This run uses the IHP SG13G2 PDK with a modified .lib file. The gates' delay, capacitance and power values were changed, so the results differ from those of the original IHP SG13G2. The other PDK files (.lef, .gds, wire RC) are unchanged.

`src/rtl/video_timing_gen.sv`:
```
// Raw video timing source: pixel clock enable, sync/blank pulses and pixel coordinates,
// all registered on CLK_VIDEO so they feed the mixer without skew.
module video_timing_gen #(
  parameter int unsigned CE_DIV   = 4,
  parameter int unsigned H_ACTIVE = 320,
  parameter int unsigned H_FP     = 16,
  parameter int unsigned H_SYNC   = 32,
  parameter int unsigned H_BP     = 48,
  parameter int unsigned V_ACTIVE = 240,
  parameter int unsigned V_FP     = 4,
  parameter int unsigned V_SYNC   = 3,
  parameter int unsigned V_BP     = 65
) (
  input  logic       CLK_VIDEO,
  input  logic       reset,
  output logic       ce_pix,
  output logic       HSync,
  output logic       VSync,
  output logic       HBlank,
  output logic       VBlank,
  output logic [9:0] hcount,
  output logic [9:0] vcount,
  output logic       line_start,
  output logic       frame_start
);

  localparam int unsigned H_TOTAL = H_ACTIVE + H_FP + H_SYNC + H_BP;
  localparam int unsigned V_TOTAL = V_ACTIVE + V_FP + V_SYNC + V_BP;

  localparam logic [3:0] DIV_LAST     = 4'(CE_DIV - 1);
  localparam logic [9:0] H_LAST       = 10'(H_TOTAL - 1);
  localparam logic [9:0] V_LAST       = 10'(V_TOTAL - 1);
  localparam logic [9:0] HBLANK_START = 10'(H_ACTIVE);
  localparam logic [9:0] HSYNC_START  = 10'(H_ACTIVE + H_FP);
  localparam logic [9:0] HSYNC_END    = 10'(H_ACTIVE + H_FP + H_SYNC);
  localparam logic [9:0] VBLANK_START = 10'(V_ACTIVE);
  localparam logic [9:0] VSYNC_START  = 10'(V_ACTIVE + V_FP);
  localparam logic [9:0] VSYNC_END    = 10'(V_ACTIVE + V_FP + V_SYNC);

  logic [3:0] divCount_q, divCount_d;
  logic       cePix_q, cePix_d;
  logic [9:0] hCount_q, hCount_d;
  logic [9:0] vCount_q, vCount_d;
  logic       hSync_q, hSync_d;
  logic       vSync_q, vSync_d;
  logic       hBlank_q, hBlank_d;
  logic       vBlank_q, vBlank_d;
  logic       lineStart_q, lineStart_d;
  logic       frameStart_q, frameStart_d;

  // Decodes are taken from the next counter values so every flag lines up with its pixel.
  always_comb begin
    divCount_d = (divCount_q == DIV_LAST) ? 4'd0 : divCount_q + 4'd1;
    cePix_d    = (divCount_q == DIV_LAST);
    hCount_d   = hCount_q;
    vCount_d   = vCount_q;
    if (cePix_q) begin
      if (hCount_q == H_LAST) begin
        hCount_d = 10'd0;
        vCount_d = (vCount_q == V_LAST) ? 10'd0 : vCount_q + 10'd1;
      end else begin
        hCount_d = hCount_q + 10'd1;
      end
    end
    hBlank_d     = (hCount_d >= HBLANK_START);
    hSync_d      = (hCount_d >= HSYNC_START) && (hCount_d < HSYNC_END);
    vBlank_d     = (vCount_d >= VBLANK_START);
    vSync_d      = (vCount_d >= VSYNC_START) && (vCount_d < VSYNC_END);
    lineStart_d  = cePix_d && (hCount_d == 10'd0);
    frameStart_d = lineStart_d && (vCount_d == 10'd0);
  end

  always_ff @(posedge CLK_VIDEO) begin
    if (reset) begin
      divCount_q   <= 4'd0;
      cePix_q      <= 1'b0;
      hCount_q     <= 10'd0;
      vCount_q     <= 10'd0;
      hSync_q      <= 1'b0;
      vSync_q      <= 1'b0;
      hBlank_q     <= 1'b0;
      vBlank_q     <= 1'b0;
      lineStart_q  <= 1'b0;
      frameStart_q <= 1'b0;
    end else begin
      divCount_q   <= divCount_d;
      cePix_q      <= cePix_d;
      hCount_q     <= hCount_d;
      vCount_q     <= vCount_d;
      hSync_q      <= hSync_d;
      vSync_q      <= vSync_d;
      hBlank_q     <= hBlank_d;
      vBlank_q     <= vBlank_d;
      lineStart_q  <= lineStart_d;
      frameStart_q <= frameStart_d;
    end
  end

  assign ce_pix      = cePix_q;
  assign HSync       = hSync_q;
  assign VSync       = vSync_q;
  assign HBlank      = hBlank_q;
  assign VBlank      = vBlank_q;
  assign hcount      = hCount_q;
  assign vcount      = vCount_q;
  assign line_start  = lineStart_q;
  assign frame_start = frameStart_q;

endmodule
```
`config.mk`:
```
export PLATFORM = ihp-sg13g2
export DESIGN_NAME = video_timing_gen
export DESIGN_NICKNAME = d
export VERILOG_FILES = /design/src/rtl/video_timing_gen.sv
export SDC_FILE = /design/constraint.sdc
export NUM_CORES = 1
export LEC_CHECK = 0
export BUFFER_PORTS_ARGS = -buffer_cell sg13g2_buf_2
export CORE_MARGIN = 20
export CORE_UTILIZATION = 30
export DETAILED_ROUTE_END_ITERATION = 6
export LIB_FILES = /design/modified/sg13g2_stdcell_typ_1p20V_25C.lib
export SLEW_MARGIN = 0
export SYNTH_ARGS = -nofsm -noshare
export SYNTH_HDL_FRONTEND = slang
export SYNTH_SLANG_ARGS = --single-unit
```
`constraint.sdc`:
```
create_clock -name CLK_VIDEO -period 1.8 [get_ports CLK_VIDEO]
set_clock_uncertainty 0.1 [all_clocks]
set_input_delay 0.54 -clock CLK_VIDEO [delete_from_list [all_inputs] [get_ports CLK_VIDEO]]
set_output_delay 0.54 -clock CLK_VIDEO [all_outputs]
set_load 0.02 [all_outputs]
```
`ihp-sg13g2_excerpts/config.mk`:
```
# Excerpt of ihp-sg13g2/config.mk
# The design's config.mk overrides what is set with ?=.
export DONT_USE_CELLS += \
sg13g2_lgcp_1 \
sg13g2_sighold \
sg13g2_slgcp_1 \
sg13g2_dfrbp_2
export IO_PLACER_V ?= Metal2
export IO_PLACER_H ?= Metal3
export MIN_ROUTING_LAYER    ?= Metal2
export MAX_ROUTING_LAYER    ?= Metal5
```
`ihp-sg13g2_excerpts/tech.lef`:
```
# Excerpt of ihp-sg13g2/lef/sg13g2_tech.lef
LAYER Metal1
  TYPE ROUTING ;
  DIRECTION HORIZONTAL ;
  PITCH 0.42 ;
  WIDTH 0.16 ;
END Metal1
LAYER Metal2
  TYPE ROUTING ;
  DIRECTION VERTICAL ;
  PITCH 0.48 ;
  WIDTH 0.20 ;
END Metal2
LAYER Metal3
  TYPE ROUTING ;
  DIRECTION HORIZONTAL ;
  PITCH 0.42 ;
  WIDTH 0.20 ;
END Metal3
LAYER Metal4
  TYPE ROUTING ;
  DIRECTION VERTICAL ;
  PITCH 0.48 ;
  WIDTH 0.20 ;
END Metal4
LAYER Metal5
  TYPE ROUTING ;
  DIRECTION HORIZONTAL ;
  PITCH 0.42 ;
  WIDTH 0.20 ;
END Metal5
# Excerpt of ihp-sg13g2/lef/sg13g2_stdcell.lef
SITE CoreSite
  CLASS CORE ;
  SIZE 0.48 BY 3.78 ;
END CoreSite
```
`ihp-sg13g2_excerpts/setRC.tcl`:
```
# Excerpt of ihp-sg13g2/setRC.tcl
# kohm/um and pF/um, for estimates until the routed wires are extracted.
set_layer_rc -layer Metal2 -resistance 2.53519E-03 -capacitance 1.69121E-04
set_layer_rc -layer Metal3 -resistance 1.54329E-03 -capacitance 1.82832E-04
set_layer_rc -layer Metal4 -resistance 6.31424E-04 -capacitance 1.66454E-04
set_layer_rc -layer Metal5 -resistance 6.84051E-04 -capacitance 8.57431E-05
set_wire_rc -signal -resistance 2.07259E-03 -capacitance 1.73072E-04
set_wire_rc -clock -resistance 2.48603E-03 -capacitance 1.44812E-04
```
`ihp-sg13g2_excerpts/modified/cells.lib`:
```
/* modified .lib (not the original values) */
/* An excerpt, not the whole library; the values are the modified ones that the flow read. Cells:
   for some kinds of gate, the type with the most total area after synthesis of run 1. It also
   covers part of the worst setup path after layout of run 1. Some of that path's arcs have their
   delay table, with only the index points near the path's slews and loads. The other tables are
   samples, cut to their first index points. Everything else is left out. */
/* /design/modified/sg13g2_stdcell_typ_1p20V_25C.lib (modified) */
library (sg13g2_stdcell_typ_1p20V_25C) {
  delay_model : table_lookup;
  capacitive_load_unit (1,pf);
  leakage_power_unit : "1pW";
  time_unit : "1ns";
  voltage_unit : "1V";
  input_threshold_pct_fall : 50;
  input_threshold_pct_rise : 50;
  nom_voltage : 1.2;
  output_threshold_pct_fall : 50;
  output_threshold_pct_rise : 50;
  slew_lower_threshold_pct_fall : 20;
  slew_lower_threshold_pct_rise : 20;
  slew_upper_threshold_pct_fall : 80;
  slew_upper_threshold_pct_rise : 80;
  power_lut_template (POWER_7x7ds1) {
    variable_1 : input_transition_time;
    variable_2 : total_output_net_capacitance;
  }
  lu_table_template (TIMING_DELAY_7x7ds1) {
    variable_1 : input_net_transition;
    variable_2 : total_output_net_capacitance;
  }
  power_lut_template (passive_POWER_7x1ds1) {
    variable_1 : input_transition_time;
  }
  cell (sg13g2_a21oi_1) {
    area : 9.072;
    cell_leakage_power : 113.332;
    pin (Y) {
      direction : "output";
      function : "!((A1*A2)+B1)";
      timing () {
        related_pin : "A1";
        timing_sense : negative_unate;
        timing_type : combinational;
        cell_fall (TIMING_DELAY_7x7ds1) {
          index_1 ("0.0186, 0.0966");
          index_2 ("0.001, 0.0234");
          values ( \
            "0.0509385, 0.173217", \
            "0.0885361, 0.22741" \
          );
        }
      }
    }
    pin (A1) {
      direction : "input";
      capacitance : 0.00331531;
      rise_capacitance : 0.00328451;
      fall_capacitance : 0.00334611;
    }
    pin (A2) {
      direction : "input";
      capacitance : 0.00335444;
      rise_capacitance : 0.0034054;
      fall_capacitance : 0.00330348;
    }
    pin (B1) {
      direction : "input";
      capacitance : 0.00316612;
      rise_capacitance : 0.00324368;
      fall_capacitance : 0.00308857;
    }
  }
  cell (sg13g2_a21oi_2) {
    area : 14.5152;
    pin (Y) {
      direction : "output";
      function : "!((A1*A2)+B1)";
      timing () {
        related_pin : "A2";
        timing_sense : negative_unate;
        timing_type : combinational;
        cell_rise (TIMING_DELAY_7x7ds1) {
          index_1 ("0.0966, 0.174, 0.3294, 0.6408");
          index_2 ("0.001, 0.0468");
          values ( \
            "0.101328, 0.282324", \
            "0.12195, 0.318231", \
            "0.148405, 0.381659", \
            "0.179781, 0.483062" \
          );
        }
      }
    }
    pin (A1) {
      direction : "input";
      capacitance : 0.00639434;
      rise_capacitance : 0.00633392;
      fall_capacitance : 0.00645476;
    }
    pin (A2) {
      direction : "input";
      capacitance : 0.00668831;
      rise_capacitance : 0.0067885;
      fall_capacitance : 0.00658812;
    }
    pin (B1) {
      direction : "input";
      capacitance : 0.00620412;
      rise_capacitance : 0.00635982;
      fall_capacitance : 0.00604842;
    }
  }
  cell (sg13g2_and4_1) {
    area : 14.5152;
    cell_leakage_power : 115.451;
    pin (X) {
      direction : "output";
      function : "(A*B*C*D)";
      timing () {
        related_pin : "A";
        timing_sense : positive_unate;
        timing_type : combinational;
        cell_rise (TIMING_DELAY_7x7ds1) {
          index_1 ("0.0186, 0.0966");
          index_2 ("0.001, 0.0234, 0.039");
          values ( \
            "0.0785103, 0.135688, 0.16713", \
            "0.0992634, 0.156915, 0.188301" \
          );
        }
      }
    }
    pin (A) {
      direction : "input";
      capacitance : 0.00296221;
      rise_capacitance : 0.0029455;
      fall_capacitance : 0.00297893;
    }
    pin (B) {
      direction : "input";
      capacitance : 0.00311974;
      rise_capacitance : 0.00316282;
      fall_capacitance : 0.00307664;
    }
    pin (C) {
      direction : "input";
      capacitance : 0.00311399;
      rise_capacitance : 0.00316871;
      fall_capacitance : 0.00305926;
    }
    pin (D) {
      direction : "input";
      capacitance : 0.00312394;
      rise_capacitance : 0.00319046;
      fall_capacitance : 0.0030574;
    }
  }
  cell (sg13g2_buf_1) {
    area : 7.2576;
    cell_leakage_power : 62.8807;
    pin (X) {
      direction : "output";
      function : "A";
      timing () {
        related_pin : "A";
        timing_sense : positive_unate;
        timing_type : combinational;
        cell_rise (TIMING_DELAY_7x7ds1) {
          index_1 ("0.0186, 0.0966, 0.174");
          index_2 ("0.001, 0.0234");
          values ( \
            "0.0427428, 0.0991709", \
            "0.0713579, 0.128336", \
            "0.0892577, 0.14687" \
          );
        }
      }
    }
    pin (A) {
      direction : "input";
      capacitance : 0.00278397;
      rise_capacitance : 0.00282006;
      fall_capacitance : 0.00274788;
    }
  }
  cell (sg13g2_dfrbpq_1) {
    area : 48.9888;
    cell_leakage_power : 270.573;
    pin (Q) {
      direction : "output";
      function : "IQ";
      timing () {
        related_pin : "CLK";
        timing_sense : non_unate;
        timing_type : rising_edge;
        cell_rise (TIMING_DELAY_7x7ds1) {
          index_1 ("0.0186, 0.0966");
          index_2 ("0.001, 0.0234, 0.039");
          values ( \
            "0.146933, 0.208263, 0.24898", \
            "0.18225, 0.24412, 0.284946" \
          );
        }
      }
    }
    pin (CLK) {
      direction : "input";
      capacitance : 0.00340671;
      rise_capacitance : 0.0036523;
      fall_capacitance : 0.00312018;
      internal_power () {
        rise_power (passive_POWER_7x1ds1) {
          index_1 ("0.0186, 0.0966");
          values ( \
            "0.0145818, 0.0140719" \
          );
        }
      }
    }
    pin (D) {
      direction : "input";
      capacitance : 0.00174613;
      rise_capacitance : 0.00173372;
      fall_capacitance : 0.00175856;
    }
    pin (RESET_B) {
      direction : "input";
      capacitance : 0.00625659;
      rise_capacitance : 0.00626881;
      fall_capacitance : 0.00624641;
    }
    ff (IQ,IQN) {
      clear : "RESET_B'";
      clocked_on : "CLK";
      next_state : "D";
    }
  }
  cell (sg13g2_inv_1) {
    area : 5.4432;
    cell_leakage_power : 35.2818;
    pin (Y) {
      direction : "output";
      function : "!(A)";
      timing () {
        related_pin : "A";
        timing_sense : negative_unate;
        timing_type : combinational;
        cell_rise (TIMING_DELAY_7x7ds1) {
          index_1 ("0.0186, 0.0966");
          index_2 ("0.001, 0.0234, 0.039");
          values ( \
            "0.0154235, 0.0636727, 0.0961028", \
            "0.0298751, 0.0955342, 0.129256" \
          );
        }
      }
    }
    pin (A) {
      direction : "input";
      capacitance : 0.00332624;
      rise_capacitance : 0.00338627;
      fall_capacitance : 0.00326622;
    }
  }
  cell (sg13g2_mux2_1) {
    area : 18.144;
    cell_leakage_power : 236.485;
    pin (X) {
      direction : "output";
      function : "(!S*A0)+(S*A1)";
      timing () {
        related_pin : "A0";
        timing_sense : positive_unate;
        timing_type : combinational;
        cell_rise (TIMING_DELAY_7x7ds1) {
          index_1 ("0.0186, 0.0966");
          index_2 ("0.001, 0.0234, 0.039");
          values ( \
            "0.0917597, 0.173782, 0.225339", \
            "0.133007, 0.215416, 0.267085" \
          );
        }
      }
    }
    pin (A0) {
      direction : "input";
      capacitance : 0.00300299;
      rise_capacitance : 0.00304885;
      fall_capacitance : 0.00295713;
    }
    pin (A1) {
      direction : "input";
      capacitance : 0.00311538;
      rise_capacitance : 0.00316105;
      fall_capacitance : 0.00306971;
    }
    pin (S) {
      direction : "input";
      capacitance : 0.00545433;
      rise_capacitance : 0.00550432;
      fall_capacitance : 0.00540435;
    }
  }
  cell (sg13g2_nand2_1) {
    area : 7.2576;
    cell_leakage_power : 56.0595;
    pin (Y) {
      direction : "output";
      function : "!(A*B)";
    }
    pin (A) {
      direction : "input";
      capacitance : 0.00392486;
      rise_capacitance : 0.00398159;
      fall_capacitance : 0.00386814;
    }
    pin (B) {
      direction : "input";
      capacitance : 0.00405024;
      rise_capacitance : 0.0042106;
      fall_capacitance : 0.00388987;
    }
  }
  cell (sg13g2_nand2b_1) {
    area : 9.072;
    pin (Y) {
      direction : "output";
      function : "!(!A_N*B)";
      timing () {
        related_pin : "B";
        timing_sense : negative_unate;
        timing_type : combinational;
        cell_fall (TIMING_DELAY_7x7ds1) {
          index_1 ("0.0186, 0.0966, 0.174, 0.3294");
          index_2 ("0.0234, 0.039");
          values ( \
            "0.0940793, 0.139488", \
            "0.119256, 0.165321", \
            "0.14117, 0.189531", \
            "0.177337, 0.231624" \
          );
        }
      }
    }
    pin (A_N) {
      direction : "input";
      capacitance : 0.00304936;
      rise_capacitance : 0.00309006;
      fall_capacitance : 0.00300867;
    }
    pin (B) {
      direction : "input";
      capacitance : 0.0041145;
      rise_capacitance : 0.00427545;
      fall_capacitance : 0.00395357;
    }
  }
  cell (sg13g2_nor2_1) {
    area : 7.2576;
    cell_leakage_power : 66.3388;
    pin (Y) {
      direction : "output";
      function : "!(A+B)";
      internal_power () {
        related_pin : "B";
        rise_power (POWER_7x7ds1) {
          index_1 ("0.0186, 0.0966");
          index_2 ("0.001, 0.0234");
          values ( \
            "0.00444435, 0.00527562", \
            "0.00427838, 0.00477166" \
          );
        }
      }
    }
    pin (A) {
      direction : "input";
      capacitance : 0.00361841;
      rise_capacitance : 0.00358449;
      fall_capacitance : 0.00365232;
    }
    pin (B) {
      direction : "input";
      capacitance : 0.00347368;
      rise_capacitance : 0.0035614;
      fall_capacitance : 0.00338595;
    }
  }
  cell (sg13g2_nor3_2) {
    area : 16.3296;
    pin (Y) {
      direction : "output";
      function : "!(A+B+C)";
      timing () {
        related_pin : "B";
        timing_sense : negative_unate;
        timing_type : combinational;
        cell_rise (TIMING_DELAY_7x7ds1) {
          index_1 ("0.0966, 0.174");
          index_2 ("0.001, 0.0468");
          values ( \
            "0.116017, 0.388034", \
            "0.134946, 0.422077" \
          );
        }
      }
    }
    pin (A) {
      direction : "input";
      capacitance : 0.00685403;
      rise_capacitance : 0.00677575;
      fall_capacitance : 0.00693231;
    }
    pin (B) {
      direction : "input";
      capacitance : 0.00684464;
      rise_capacitance : 0.00684268;
      fall_capacitance : 0.00684659;
    }
    pin (C) {
      direction : "input";
      capacitance : 0.0066305;
      rise_capacitance : 0.00683435;
      fall_capacitance : 0.00642664;
    }
  }
  cell (sg13g2_nor4_2) {
    area : 21.7728;
    pin (Y) {
      direction : "output";
      function : "!(A+B+C+D)";
      timing () {
        related_pin : "C";
        timing_sense : negative_unate;
        timing_type : combinational;
        cell_rise (TIMING_DELAY_7x7ds1) {
          index_1 ("0.0966, 0.174");
          index_2 ("0.001, 0.0468");
          values ( \
            "0.149715, 0.510418", \
            "0.170404, 0.541992" \
          );
        }
      }
    }
    pin (A) {
      direction : "input";
      capacitance : 0.00685307;
      rise_capacitance : 0.0067739;
      fall_capacitance : 0.00693223;
    }
    pin (B) {
      direction : "input";
      capacitance : 0.00680342;
      rise_capacitance : 0.00678277;
      fall_capacitance : 0.00682405;
    }
    pin (C) {
      direction : "input";
      capacitance : 0.00674975;
      rise_capacitance : 0.00678318;
      fall_capacitance : 0.00671632;
    }
    pin (D) {
      direction : "input";
      capacitance : 0.00658542;
      rise_capacitance : 0.00680523;
      fall_capacitance : 0.00636562;
    }
  }
  cell (sg13g2_o21ai_1) {
    area : 9.072;
    cell_leakage_power : 110.177;
    pin (Y) {
      direction : "output";
      function : "!((A1+A2)*B1)";
      timing () {
        related_pin : "A1";
        timing_sense : negative_unate;
        timing_type : combinational;
        cell_rise (TIMING_DELAY_7x7ds1) {
          index_1 ("0.0186, 0.0966, 0.174");
          index_2 ("0.001, 0.0234");
          values ( \
            "0.0581521, 0.194555", \
            "0.082953, 0.222748", \
            "0.0990791, 0.246876" \
          );
        }
      }
    }
    pin (A1) {
      direction : "input";
      capacitance : 0.00418072;
      rise_capacitance : 0.00429558;
      fall_capacitance : 0.00406586;
    }
    pin (A2) {
      direction : "input";
      capacitance : 0.00414234;
      rise_capacitance : 0.00437415;
      fall_capacitance : 0.00391054;
    }
    pin (B1) {
      direction : "input";
      capacitance : 0.00397994;
      rise_capacitance : 0.00409153;
      fall_capacitance : 0.00386835;
    }
  }
  cell (sg13g2_or2_1) {
    area : 9.072;
    cell_leakage_power : 66.6391;
    pin (X) {
      direction : "output";
      function : "(A+B)";
      timing () {
        related_pin : "A";
        timing_sense : positive_unate;
        timing_type : combinational;
        cell_rise (TIMING_DELAY_7x7ds1) {
          index_1 ("0.0186, 0.0966");
          index_2 ("0.001, 0.0234");
          values ( \
            "0.0529847, 0.115001", \
            "0.0879186, 0.150426" \
          );
        }
      }
    }
    pin (A) {
      direction : "input";
      capacitance : 0.0029625;
      rise_capacitance : 0.00295116;
      fall_capacitance : 0.00297383;
    }
    pin (B) {
      direction : "input";
      capacitance : 0.00275654;
      rise_capacitance : 0.00281875;
      fall_capacitance : 0.00269432;
    }
  }
  cell (sg13g2_tiehi) {
    area : 7.2576;
    cell_leakage_power : 59.2274;
    pin (L_HI) {
      direction : "output";
      function : "1";
    }
  }
  cell (sg13g2_xnor2_1) {
    area : 14.5152;
    cell_leakage_power : 169.447;
    pin (Y) {
      direction : "output";
      function : "!(A^B)";
      timing () {
        related_pin : "A";
        timing_sense : non_unate;
        timing_type : combinational;
        cell_rise (TIMING_DELAY_7x7ds1) {
          index_1 ("0.0186, 0.0966");
          index_2 ("0.001, 0.0234, 0.039");
          values ( \
            "0.0451488, 0.154724, 0.229368", \
            "0.0680084, 0.181424, 0.25637" \
          );
        }
      }
      internal_power () {
        related_pin : "B";
        rise_power (POWER_7x7ds1) {
          index_1 ("0.0186, 0.0966, 0.174");
          index_2 ("0.001, 0.0234, 0.039");
          values ( \
            "0.0113752, 0.0113279, 0.0110698", \
            "0.010893, 0.0111184, 0.0110636", \
            "0.010901, 0.0111384, 0.0110597" \
          );
        }
      }
    }
    pin (A) {
      direction : "input";
      capacitance : 0.00775807;
      rise_capacitance : 0.00780387;
      fall_capacitance : 0.00771227;
    }
    pin (B) {
      direction : "input";
      capacitance : 0.00702187;
      rise_capacitance : 0.00705126;
      fall_capacitance : 0.00699247;
    }
  }
}
```
# results with the modified .lib
* Yosys cells after proc, flatten, opt, wreduce, memory -nomap -nowiden
Cells that the tools add are included.
Storage, ports and cells: RAM bits 0, logic and storage cells 34, memory bits (read-only) 0, memories 0, output and inout port bits 27, flip-flop bits (word level) 31, bits in latches 0
Operators by class: $add $sub $neg 3, shifts and indexed selects 0, reduce and logical (&&, ||, !) cells 7, equality and inequality tests 3, div/mod/pow operators 0, bitwise gates (word level) 0, magnitude comparators 6, multipliers 0, multiplexer cells 5
Operators with widths (count):
- $mux W10 | 5
- $add A10 B1 Y10 const B | 2
- $eq A10 B9 Y1 const B | 2
- $ge A10 B8 Y1 const B | 2
- $ge A10 B9 Y1 const B | 2
- $logic_not A10 Y1 | 2
- $lt A10 B8 Y1 const B | 1
- $lt A10 B9 Y1 const B | 1
- $add A4 B1 Y4 const B | 1
- $eq A4 B2 Y1 const B | 1
- $logic_and A1 B1 Y1 | 4
- $reduce_or A2 Y1 | 1

* Depth between registers and ports, before layout
Gate-level depths: netlist of run 1.
word-level depth 6, mapped depth 7, depth with buffers taken out 6

* Worst setup path before layout of run 1
Ideal clock, no wire load.
kind input port to flip-flop, start point input port reset, end point register frameStart_q, in the netlist frame_start, stages 6, arrival 1.387 ns, slack 0.177 ns, path buffers 1, cell sequence buf_1 > nor4_1 > nand2_1 > nor4_1 > o21ai_1 > nor4_2
RTL lines:
- from (decl) | line 15 | input logic reset,
- to (signal assigned) | line 95 | frameStart_q <= frameStart_d;
- to (decl) | line 49 | logic frameStart_q, frameStart_d;

* Worst setup path in the final report of run 1
start point register hCount_q[8], in the netlist hcount[8], end point register frameStart_q, in the netlist frame_start
On the way: longest elaborated chain between the ends 6, elaborated cells between the ends (all ways) 10
RTL lines:
- from (decl) | line 42 | logic [9:0] hCount_q, hCount_d;
- from (signal assigned) | line 88 | hCount_q <= hCount_d;
- $add A10 B1 Y10 or $eq A10 B9 Y1 (tied branches) | line 62, 58
- $mux W10 | line 58 | if (hCount_q == H_LAST) begin
- $mux W10 | line 57 | if (cePix_q) begin
- $logic_not A10 Y1 | line 69 | lineStart_d = cePix_d && (hCount_d == 10'd0);
- $logic_and A1 B1 Y1 | line 69
- $logic_and A1 B1 Y1 * | line 70 | frameStart_d = lineStart_d && (vCount_d == 10'd0);
Mark *: on every way between the ends. The rest lies on a longest branch, timed or not. A chain may end at the register's enable or synchronous reset.

* Cells and area after synthesis of run 1, for the excerpt's cell types
Instances and area:
- dfrbpq_1 | count 31, area of all instances 1518.7 um^2
- nor2_1 | count 30, area of all instances 217.7 um^2
- xnor2_1 | count 12, area of all instances 174.2 um^2
- a21oi_1 | count 11, area of all instances 99.8 um^2
- o21ai_1 | count 11, area of all instances 99.8 um^2
- nand2_1 | count 13, area of all instances 94.3 um^2
- inv_1 | count 13, area of all instances 70.8 um^2
- nand2b_1 | count 5, area of all instances 45.4 um^2
- and4_1 | count 3, area of all instances 43.5 um^2
- nor4_2 | count 2, area of all instances 43.5 um^2
- nor3_2 | count 2, area of all instances 32.7 um^2
- buf_1 | count 4, area of all instances 29.0 um^2
- mux2_1 | count 1, area of all instances 18.1 um^2
- or2_1 | count 2, area of all instances 18.1 um^2
- a21oi_2 | count 1, area of all instances 14.5 um^2
- tiehi | count 1, area of all instances 7.3 um^2
- types not in the excerpt (16) | count 53, area of all instances 593.3 um^2
- all cells | count 195, area of all instances 3120.8 um^2

* Worst setup path after layout of run 1, arc by arc
With extracted wires. A load is pins plus wire; the timer also models wire resistance, so a delay can differ from the table's value at that load.
Launch: kind flip-flop to flip-flop, launch clock arrival 0.1925 ns
Arcs:
- dfrbpq_1 | pins CLK to Q, edges rise to rise, input wire delay 0.0000 ns, input transition 0.0317 ns, load capacitance 0.0359 pF, arc delay 0.2466 ns
- nand2b_1 | pins B to Y, edges rise to fall, input wire delay 0.0004 ns, input transition 0.1417 ns, load capacitance 0.0364 pF, arc delay 0.1710 ns
- nor3_2 | pins B to Y, edges fall to rise, input wire delay 0.0005 ns, input transition 0.1568 ns, load capacitance 0.0243 pF, arc delay 0.2752 ns
- nand4_1 | pins B to Y, edges rise to fall, input wire delay 0.0003 ns, input transition 0.2460 ns, load capacitance 0.0286 pF, arc delay 0.2689 ns
- a21oi_2 | pins A2 to Y, edges fall to rise, input wire delay 0.0004 ns, input transition 0.2494 ns, load capacitance 0.0041 pF, arc delay 0.1495 ns
- a21oi_1 | pins A1 to Y, edges rise to fall, input wire delay 0.0000 ns, input transition 0.0868 ns, load capacitance 0.0103 pF, arc delay 0.1404 ns
- nor4_2 | pins C to Y, edges fall to rise, input wire delay 0.0002 ns, input transition 0.1091 ns, load capacitance 0.0040 pF, arc delay 0.1771 ns
At the end point: arrival 1.6230 ns, data required time 1.7592 ns, slack 0.1361 ns

# results with the modified .lib
==> results of run 1 <==
## Yosys cell counts
cell type  instances  area, sq um
dfrbpq_1          31         1520
nor2_1            30          218
inv_1             13         70.8
nand2_1           13         94.3
xnor2_1           12          174
a21oi_1           11         99.8
o21ai_1           11         99.8
nand3_1            8         72.6
nor4_1             8         87.1
nand4_1            7         76.2
xor2_1             7          102
nand2b_1           5         45.4
buf_1              4         29.0
nor2b_1            4         36.3
nor3_1             4         36.3
a21o_1             3         38.1
and4_1             3         43.5
nand3b_1           3         38.1
and3_1             2         25.4
nor3_2             2         32.7
nor4_2             2         43.5
or2_1              2         18.1
a21oi_2            1         14.5
a221oi_1           1         14.5
and2_1             1         9.07
buf_2              1         9.07
mux2_1             1         18.1
nor2_2             1         10.9
or2_2              1         10.9
or3_1              1         12.7
or4_1              1         14.5
tiehi              1         7.26
## sequential cells by signal (all words and copies together) (netlist names)
register     count
HBlank           1
HSync            1
VBlank           1
VSync            1
ce_pix           1
divCount_q       4
frame_start      1
hcount          10
line_start       1
vcount          10
## where the power goes
part           internal (W)   total, W  switching [W]
Clock              0.000229   0.000416       0.000187
Combinational     0.0000125  0.0000350      0.0000224
Sequential          0.00124    0.00124     0.00000427
Total               0.00148    0.00170       0.000213
## final timing paths
check	end	slack (ns)	depth (start not counted)
worst max-delay path	frame_start	0.14	6
worst max register to register	frame_start	0.14	6
worst min-delay path	VBlank	0.23	2
worst min register to register	VBlank	0.23	2
## critical path: cells and delay by family, from the launching register on
kind	cells	cell delay (ns)
simple gates	4	0.90
compound gates	2	0.29
flops	1	0.25
## stage by stage
| stage | hold WS [ns] | util, % |
|---|---|---|
| 2_1_floorplan | 0.194 | - |
| 3_3_place_gp | 0.215 | 36.5 |
| 3_5_place_dp | 0.224 | 36.5 |
| 4_1_cts | 0.234 | 37.8 |
| 5_1_grt | 0.254 | 38.0 |
| 6_report | 0.228 | 38.0 |
## layer usage
layer / part of all wire [%] / vias up
Metal5: 0 / -
Metal1: - / 815
Metal4: 3.2 / 0
Metal3: 45 / 41
Metal2: 52 / 636
## logic make-up after synthesis
kind of cell,after synthesis
simple gates,98
flops,31
compound gates,27
xor+xnor,19
buf+inv,18
mux,1
other cells,1
## final cells by class
| class | count | area [sq um] |
|---|---|---|
| Inverter | 13 | 70.8 |
| Clock buffer | 9 | 131 |
| Clock inverter | 1 | 5.44 |
| Timing Repair Buffer | 41 | 348 |
| Tie cell | 31 | 225 |
| Fill cell | 664 | 6210 |
| Sequential cell | 31 | 1520 |
| Multi-Input combinational cell | 145 | 1500 |
==> flow_summary.ini, run 1 <==
[yosys]
synth_comb_area_leader = simple AND/OR/NAND/NOR gates
synthSimpleGateAreaFrac_pct = 29.7
syn-cell-area_sq_mm = 0.00312
synth_cell_types = 32
syn_avg_cell_area_sq_um = 16.0
ys_seq_area_share_pct = 48.7
ys_seq_elements = 31
ys_warn_count = 1
synth-xor-area-share_pct = 8.84
synth_mux_area_share_pct = 0.581
synth_compound_area_share_pct = 8.55
syn_inst = 195

[placed_design]
dp_cells = 261
gp_congestion = 0.498
pre_cts_slack_ns = 0.0798
placed_area_sq_mm = 0.00365
dp_hpwl_um = 4530
port_buffers = 28

[layout]
mostFrequentLayoutCells = dfrbpq_1 (31), tiehi (31), nor2_1 (30)
final_area_sq_mm = 0.00380
nets = 274
stdcell_count = 271
antenna_cells = 0
area_delta_synth_final_pct = 21.6
drive_gt1_share_pct = 16.6

[critical_path]
path_max_fanout = 7
required_ns = 1.76
path_cells = nand2b_1, nor3_2, nand4_1, a21oi_2, a21oi_1, nor4_2
crit_path_end_kind = flip-flop
critPathMaxStageDelay_ns = 0.28
crit_arrival_ns = 1.62
critPathKind = reg -> reg
startpoint = hcount[8]
r2r-start = hcount[8]
slowest_stage = nor3_2
worstSetupStartpointType = flip-flop

[run_status]
status = finished, final reports clean

[clock_tree]
path_clk_slew_ns = 0.04
cts_tree = built
htree_levels = 3
ctsHoldBuffers = 0
cts_resized = 0
cts_buffer_depth = 2
cts_setup_buffers = 0
clk_latency_ns = 0.20
clock-root-buffer = buf_4
cts_buffers = 9
clkSinkCount = 31

[global_routing]
metal4_usage_pct = 0
grt_max_degree = 9
grt_use_total_pct = 4.26
use_metal2_pct = 10.5
grt_pass1_vias = 1451
busiest_layer = Metal2
antenna_found_initial = 0
grt_pass1_wl_um = 9270
grt_use_metal3_pct = 6.93
gr-total-overflow = 0

[floorplan]
io_pins = 29
die_w_um = 142
start_util_pct = 31.2
core_area_sq_mm = 0.0100
fp.dieH_um = 142
tap_cells = 0
rows = 26
die_area_sq_mm = 0.0202

[detailed_routing]
initialDrtViolationCount = 101
ant_nets = 0
metal3WireLength_um = 2610
routed_via_density = 5.51
dr_total_vias = 1492
dr.pass1.iters = 4
wl_per_cell_um = 21.4
routed_wirelength_um = 5810
wl_metal2_um = 3010
drc = 0
route.metal4.wl_um = 185

[sta]
rsz0062_at_grt = no
post-route-min-period_ns = 1.66
setup_viol = 0
fmax_ghz = 0.601
slew_viol_final = 0
setup_ws_ns = 0.136
fin_setup_tns_ns = 0
drv_fanout = 0
tightest_slew_ns = 0.281
finalHoldViolations = 0
finalCritPeriodShare_pct = 92.4
slew_headroom_pct = 88.8

[power]
p_per_area_mw_per_mm2 = 447
p_leak_nw = 387
power_w = 0.00170
ir_drop_v = 0.00550

[flow_run]
drv_cap = 0

[min_path]
hold_class = reg -> reg
min_from = vcount[9]
Note: power is estimated with default switching activity, not from simulation.
==> run 2, diff against run 1 <==
--- a/config.mk
+++ b/config.mk
@@ -8,6 +8,7 @@
 export BUFFER_PORTS_ARGS = -buffer_cell sg13g2_buf_2
 export CORE_MARGIN = 20
 export CORE_UTILIZATION = 30
+export CTS_BUF_LIST = sg13g2_buf_16
 export DETAILED_ROUTE_END_ITERATION = 6
 export LIB_FILES = /design/modified/sg13g2_stdcell_typ_1p20V_25C.lib
 export SLEW_MARGIN = 0
==> constraint.sdc (replaced) <==
create_clock -name CLK_VIDEO -period 2 [get_ports CLK_VIDEO]
set_clock_uncertainty 0.1 [all_clocks]
set_input_delay 0.6 -clock CLK_VIDEO [delete_from_list [all_inputs] [get_ports CLK_VIDEO]]
set_output_delay 0.6 -clock CLK_VIDEO [all_outputs]
set_load 0.005 [all_outputs]
# results with the modified .lib
==> flow_summary.ini, run 2 (synthesis gave the netlist of run 1 again) <==
[global_routing]
gr-total-overflow = 0
grt_pass1_vias = 1480
antenna_found_initial = 0
grt_use_total_pct = 4.00
grt_pass1_wl_um = 8840
grt_max_degree = 9

[floorplan]
die_area_sq_mm = 0.0202
fp.dieH_um = 142
tap_cells = 0
core_area_sq_mm = 0.0100
start_util_pct = 31.2
rows = 26
io_pins = 29
die_w_um = 142

[sta]
fmax_ghz = 0.582
post-route-min-period_ns = 1.72
setup_viol = 0
finalHoldViolations = 0
finalCritPeriodShare_pct = 85.9
tightest_slew_ns = 0.308
rsz0062_at_grt = no
hold_ws_ns = 0.225
fin_setup_tns_ns = 0
drv_fanout = 0
slew_viol_final = 0
slew_headroom_pct = 87.7

[clock_tree]
cts_resized = 0
ctsHoldBuffers = 0
cts_buffers = 9
clkSinkCount = 31
cts_buffer_depth = 2
clk_latency_ns = 0.14
cts_setup_buffers = 0
htree_levels = 3
cts_tree = built
path_clk_slew_ns = 0.02
clock-root-buffer = buf_16

[min_path]
hold_class = reg -> reg
min_from = divCount_q[0]

[critical_path]
path_max_fanout = 8
startpoint = ce_pix
slowest_stage = dfrbpq_1
worstSetupStartpointType = flip-flop
crit_arrival_ns = 1.62
critPathMaxStageDelay_ns = 0.26
critPathKind = reg -> reg
crit_path_end_kind = flip-flop
required_ns = 1.91
r2r-start = ce_pix
path_common_cell = nand4_1
cpLargestDelayFamily = simple AND/OR/NAND/NOR gates
path_cells = nand4_1, nor2_2, buf_1, nand4_1, a21oi_2, a21oi_1, nor4_2
crit_buf_inv = 1

[placed_design]
dp_cells = 256
gp_congestion = 0.496
port_buffers = 28
dp_hpwl_um = 4210

[layout]
ff_latch_area_sq_mm = 0.00152
multi_input_area_sq_mm = 0.00149
drive_gt1_share_pct = 16.5
post-route-util_pct = 40.3
area_delta_synth_final_pct = 29.0
antenna_cells = 0
stdcell_count = 266
mostFrequentLayoutCells = dfrbpq_1 (31), tiehi (31), nor2_1 (30)
nets = 269
fill_cells = 642

[detailed_routing]
ant_nets = 0
dr.pass1.iters = 4
initialDrtViolationCount = 63
routed_wirelength_um = 5430
routed_via_density = 5.42
drc = 0
dr_total_vias = 1441
wl_per_cell_um = 20.4

[power]
ir_drop_v = 0.00401
power_w = 0.00223
p_per_area_mw_per_mm2 = 553
p_leak_nw = 380

[run_status]
status = finished, final reports clean

[flow_run]
drv_cap = 0
run 2: cell types whose count changed in the layout (fill, tap and decap cells not counted):
cell / previous run / this run
buf_4: 9 / 0
nor4_1: 7 / 8
nor4_2: 3 / 2
buf_16: 0 / 9
buf_1: 13 / 8
run 2: area by class of cell:
type / instances / share of cell area (%)
clock inverter: 1 / 0.135
clock buffer: 9 / 10.1
tie: 31 / 5.59
timing repair buffer: 36 / 7.75
multi-input combinational: 145 / 36.9
inverter: 13 / 1.76
sequential: 31 / 37.7
run 2: where the power goes:
group | switching (W) | internal [W]
clock | 0.000262 | 0.000812
combinational | 0.0000179 | 0.0000110
sequential | 0.00000470 | 0.00112
run 2: through the flow:
step | area (sq um) | setup slack (ns)
6_report | 4030 | 0.283
5_1_grt | 4030 | 0.151
2_1_floorplan | 3340 | 0.317
3_5_place_dp | 3610 | 0.259
4_1_cts | 4030 | 0.271
3_3_place_gp | 3610 | 0.283
run 2: worst reg2reg max path: cells and delay by family, from the launching register on:
family                 cells  stage delay [ns]
AND/OR/NAND/NOR            4             0.77
AO/OA/AOI/OAI              2             0.28
flip-flops                 1             0.26
buffers and inverters      1             0.18
run 2: final timing paths:
check / slack (ns) / to / cells after the start
max: 0.28 / frame_start / 7
min: 0.22 / divCount_q[0] / 1
max reg2reg: 0.28 / frame_start / 7
min reg2reg: 0.22 / divCount_q[0] / 1
run 2: per-layer routing:
| metal | routed length [um] | track usage, % | vias up |
|---|---|---|---|
| Metal2 | 2830 | 9.77 | 620 |
| Metal5 | 0 | 0 | - |
| Metal1 | - | - | 813 |
| Metal4 | 35 | 0 | 0 |
| Metal3 | 2560 | 6.61 | 8 |
==> run 3, diff against run 2 <==
--- a/config.mk
+++ b/config.mk
@@ -6,11 +6,14 @@
 export NUM_CORES = 1
 export LEC_CHECK = 0
 export BUFFER_PORTS_ARGS = -buffer_cell sg13g2_buf_2
+export CELL_PAD_IN_SITES_DETAIL_PLACEMENT = 1
+export CELL_PAD_IN_SITES_GLOBAL_PLACEMENT = 1
 export CORE_MARGIN = 20
 export CORE_UTILIZATION = 30
 export CTS_BUF_LIST = sg13g2_buf_16
 export DETAILED_ROUTE_END_ITERATION = 6
 export LIB_FILES = /design/modified/sg13g2_stdcell_typ_1p20V_25C.lib
+export PLACE_DENSITY_LB_ADDON = 0.1
 export SLEW_MARGIN = 0
 export SYNTH_ARGS = -nofsm -noshare
 export SYNTH_HDL_FRONTEND = slang
# results with the modified .lib
==> flow_summary.ini, run 3 (synthesis gave the netlist of run 1 again) <==
[run_status]
status = finished, final reports clean

[critical_path]
crit_arrival_ns = 1.73
crit_path_end_kind = flip-flop
critPathKind = reg -> reg
path_common_cell = nand4_1
required_ns = 1.91
critPathMaxStageDelay_ns = 0.26
path_cells = nand4_1, nor2_2, buf_1, nand4_1, a21oi_2, a21oi_1, nor4_2
slowest_stage = nand4_1
worstSetupStartpointType = flip-flop
path_max_fanout = 7

[sta]
drv_fanout = 0
finalHoldViolations = 0
slew_headroom_pct = 86.8
rsz0062_at_grt = no
slew_viol_final = 0
finalCritPeriodShare_pct = 91.3
tightest_slew_ns = 0.330
post-route-min-period_ns = 1.83
setup_viol = 0
setup_ws_ns = 0.174
fmax_ghz = 0.548
fin_setup_tns_ns = 0

[placed_design]
gp_congestion = 0.469
port_buffers = 28
pre_cts_slack_ns = 0.179
dp_hpwl_um = 4960
placed_area_sq_mm = 0.00363

[detailed_routing]
drc = 0
initialDrtViolationCount = 57
wl_per_cell_um = 23.6
wl_metal2_um = 3810
routed_wirelength_um = 6360
ant_nets = 0
dr.pass1.iters = 4
metal3WireLength_um = 2540
dr_total_vias = 1463
routed_via_density = 5.44
route.metal4.wl_um = 8

[layout]
nets = 272
mostFrequentLayoutCells = dfrbpq_1 (31), tiehi (31), nor2_1 (30)
final_area_sq_mm = 0.00405
drive_gt1_share_pct = 16.4
antenna_cells = 0
area_delta_synth_final_pct = 29.7

[clock_tree]
htree_levels = 3
cts_setup_buffers = 0
clock-root-buffer = buf_16
cts_tree = built
path_clk_slew_ns = 0.02
cts_resized = 0
cts_buffers = 9
ctsHoldBuffers = 0
clkSinkCount = 31
cts_buffer_depth = 2
clk_latency_ns = 0.15

[floorplan]
start_util_pct = 31.2
tap_cells = 0
die_area_sq_mm = 0.0202
rows = 26
io_pins = 29
core_area_sq_mm = 0.0100
die_w_um = 142
fp.dieH_um = 142

[flow_run]
drv_cap = 0

[global_routing]
grt_pass1_wl_um = 10200
grt_use_total_pct = 4.64
antenna_found_initial = 0
grt_pass1_vias = 1571
grt_max_degree = 9
gr-total-overflow = 0

[power]
power_w = 0.00223
ir_drop_v = 0.00636
p_per_area_mw_per_mm2 = 551
p_leak_nw = 356

[min_path]
hold_class = reg -> reg
run 3: cell types whose count changed in the layout (fill, tap and decap cells not counted), sizes merged:
cell | before | now
buf | 45 | 48
run 3: per-layer routing:
| metal | GRT usage, % | share of wire (%) | vias to the layer above |
|---|---|---|---|
| Metal4 | 0 | 0.13 | 0 |
| Metal5 | 0 | 0 | - |
| Metal2 | 12.6 | 60 | 643 |
| Metal1 | - | - | 816 |
| Metal3 | 6.72 | 40 | 4 |
run 3: report_power, final:
part / internal [W] / switching (W)
Sequential: 0.00112 / 0.00000442
Combinational: 0.0000110 / 0.0000184
Clock: 0.000811 / 0.000265
run 3: final timing paths:
check                 from  slack, ns  cells after the start             to
max              hcount[0]       0.17                      7    frame_start
min          divCount_q[1]       0.22                      2  divCount_q[1]
max reg2reg      hcount[0]       0.17                      7    frame_start
min reg2reg  divCount_q[1]       0.22                      2  divCount_q[1]
run 3: cell type report:
cell class                      instances  area [sq um]
Fill cell                             722          5950
Timing Repair Buffer                   39           334
Tie cell                               31           225
Sequential cell                        31          1520
Inverter                               13          70.8
Clock buffer                            9           408
Clock inverter                          1          5.44
Multi-Input combinational cell        145          1490
run 3: metrics by stage:
step / instances / utilization, % / hold WS (ns)
2_1_floorplan: 225 / - / 0.194
3_3_place_gp: 259 / 36.3 / 0.213
3_5_place_dp: 259 / 36.3 / 0.215
4_1_cts: 269 / 40.5 / 0.222
5_1_grt: 269 / 40.5 / 0.230
6_report: 269 / 40.5 / 0.218
run 3: worst max-delay path, delay by kind of cell (launching register included):
family                 cells  cell delay (ns)
AND/OR/NAND/NOR            4             0.88
flip-flops                 1             0.24
buffers and inverters      1             0.17
AO/OA/AOI/OAI              2             0.31
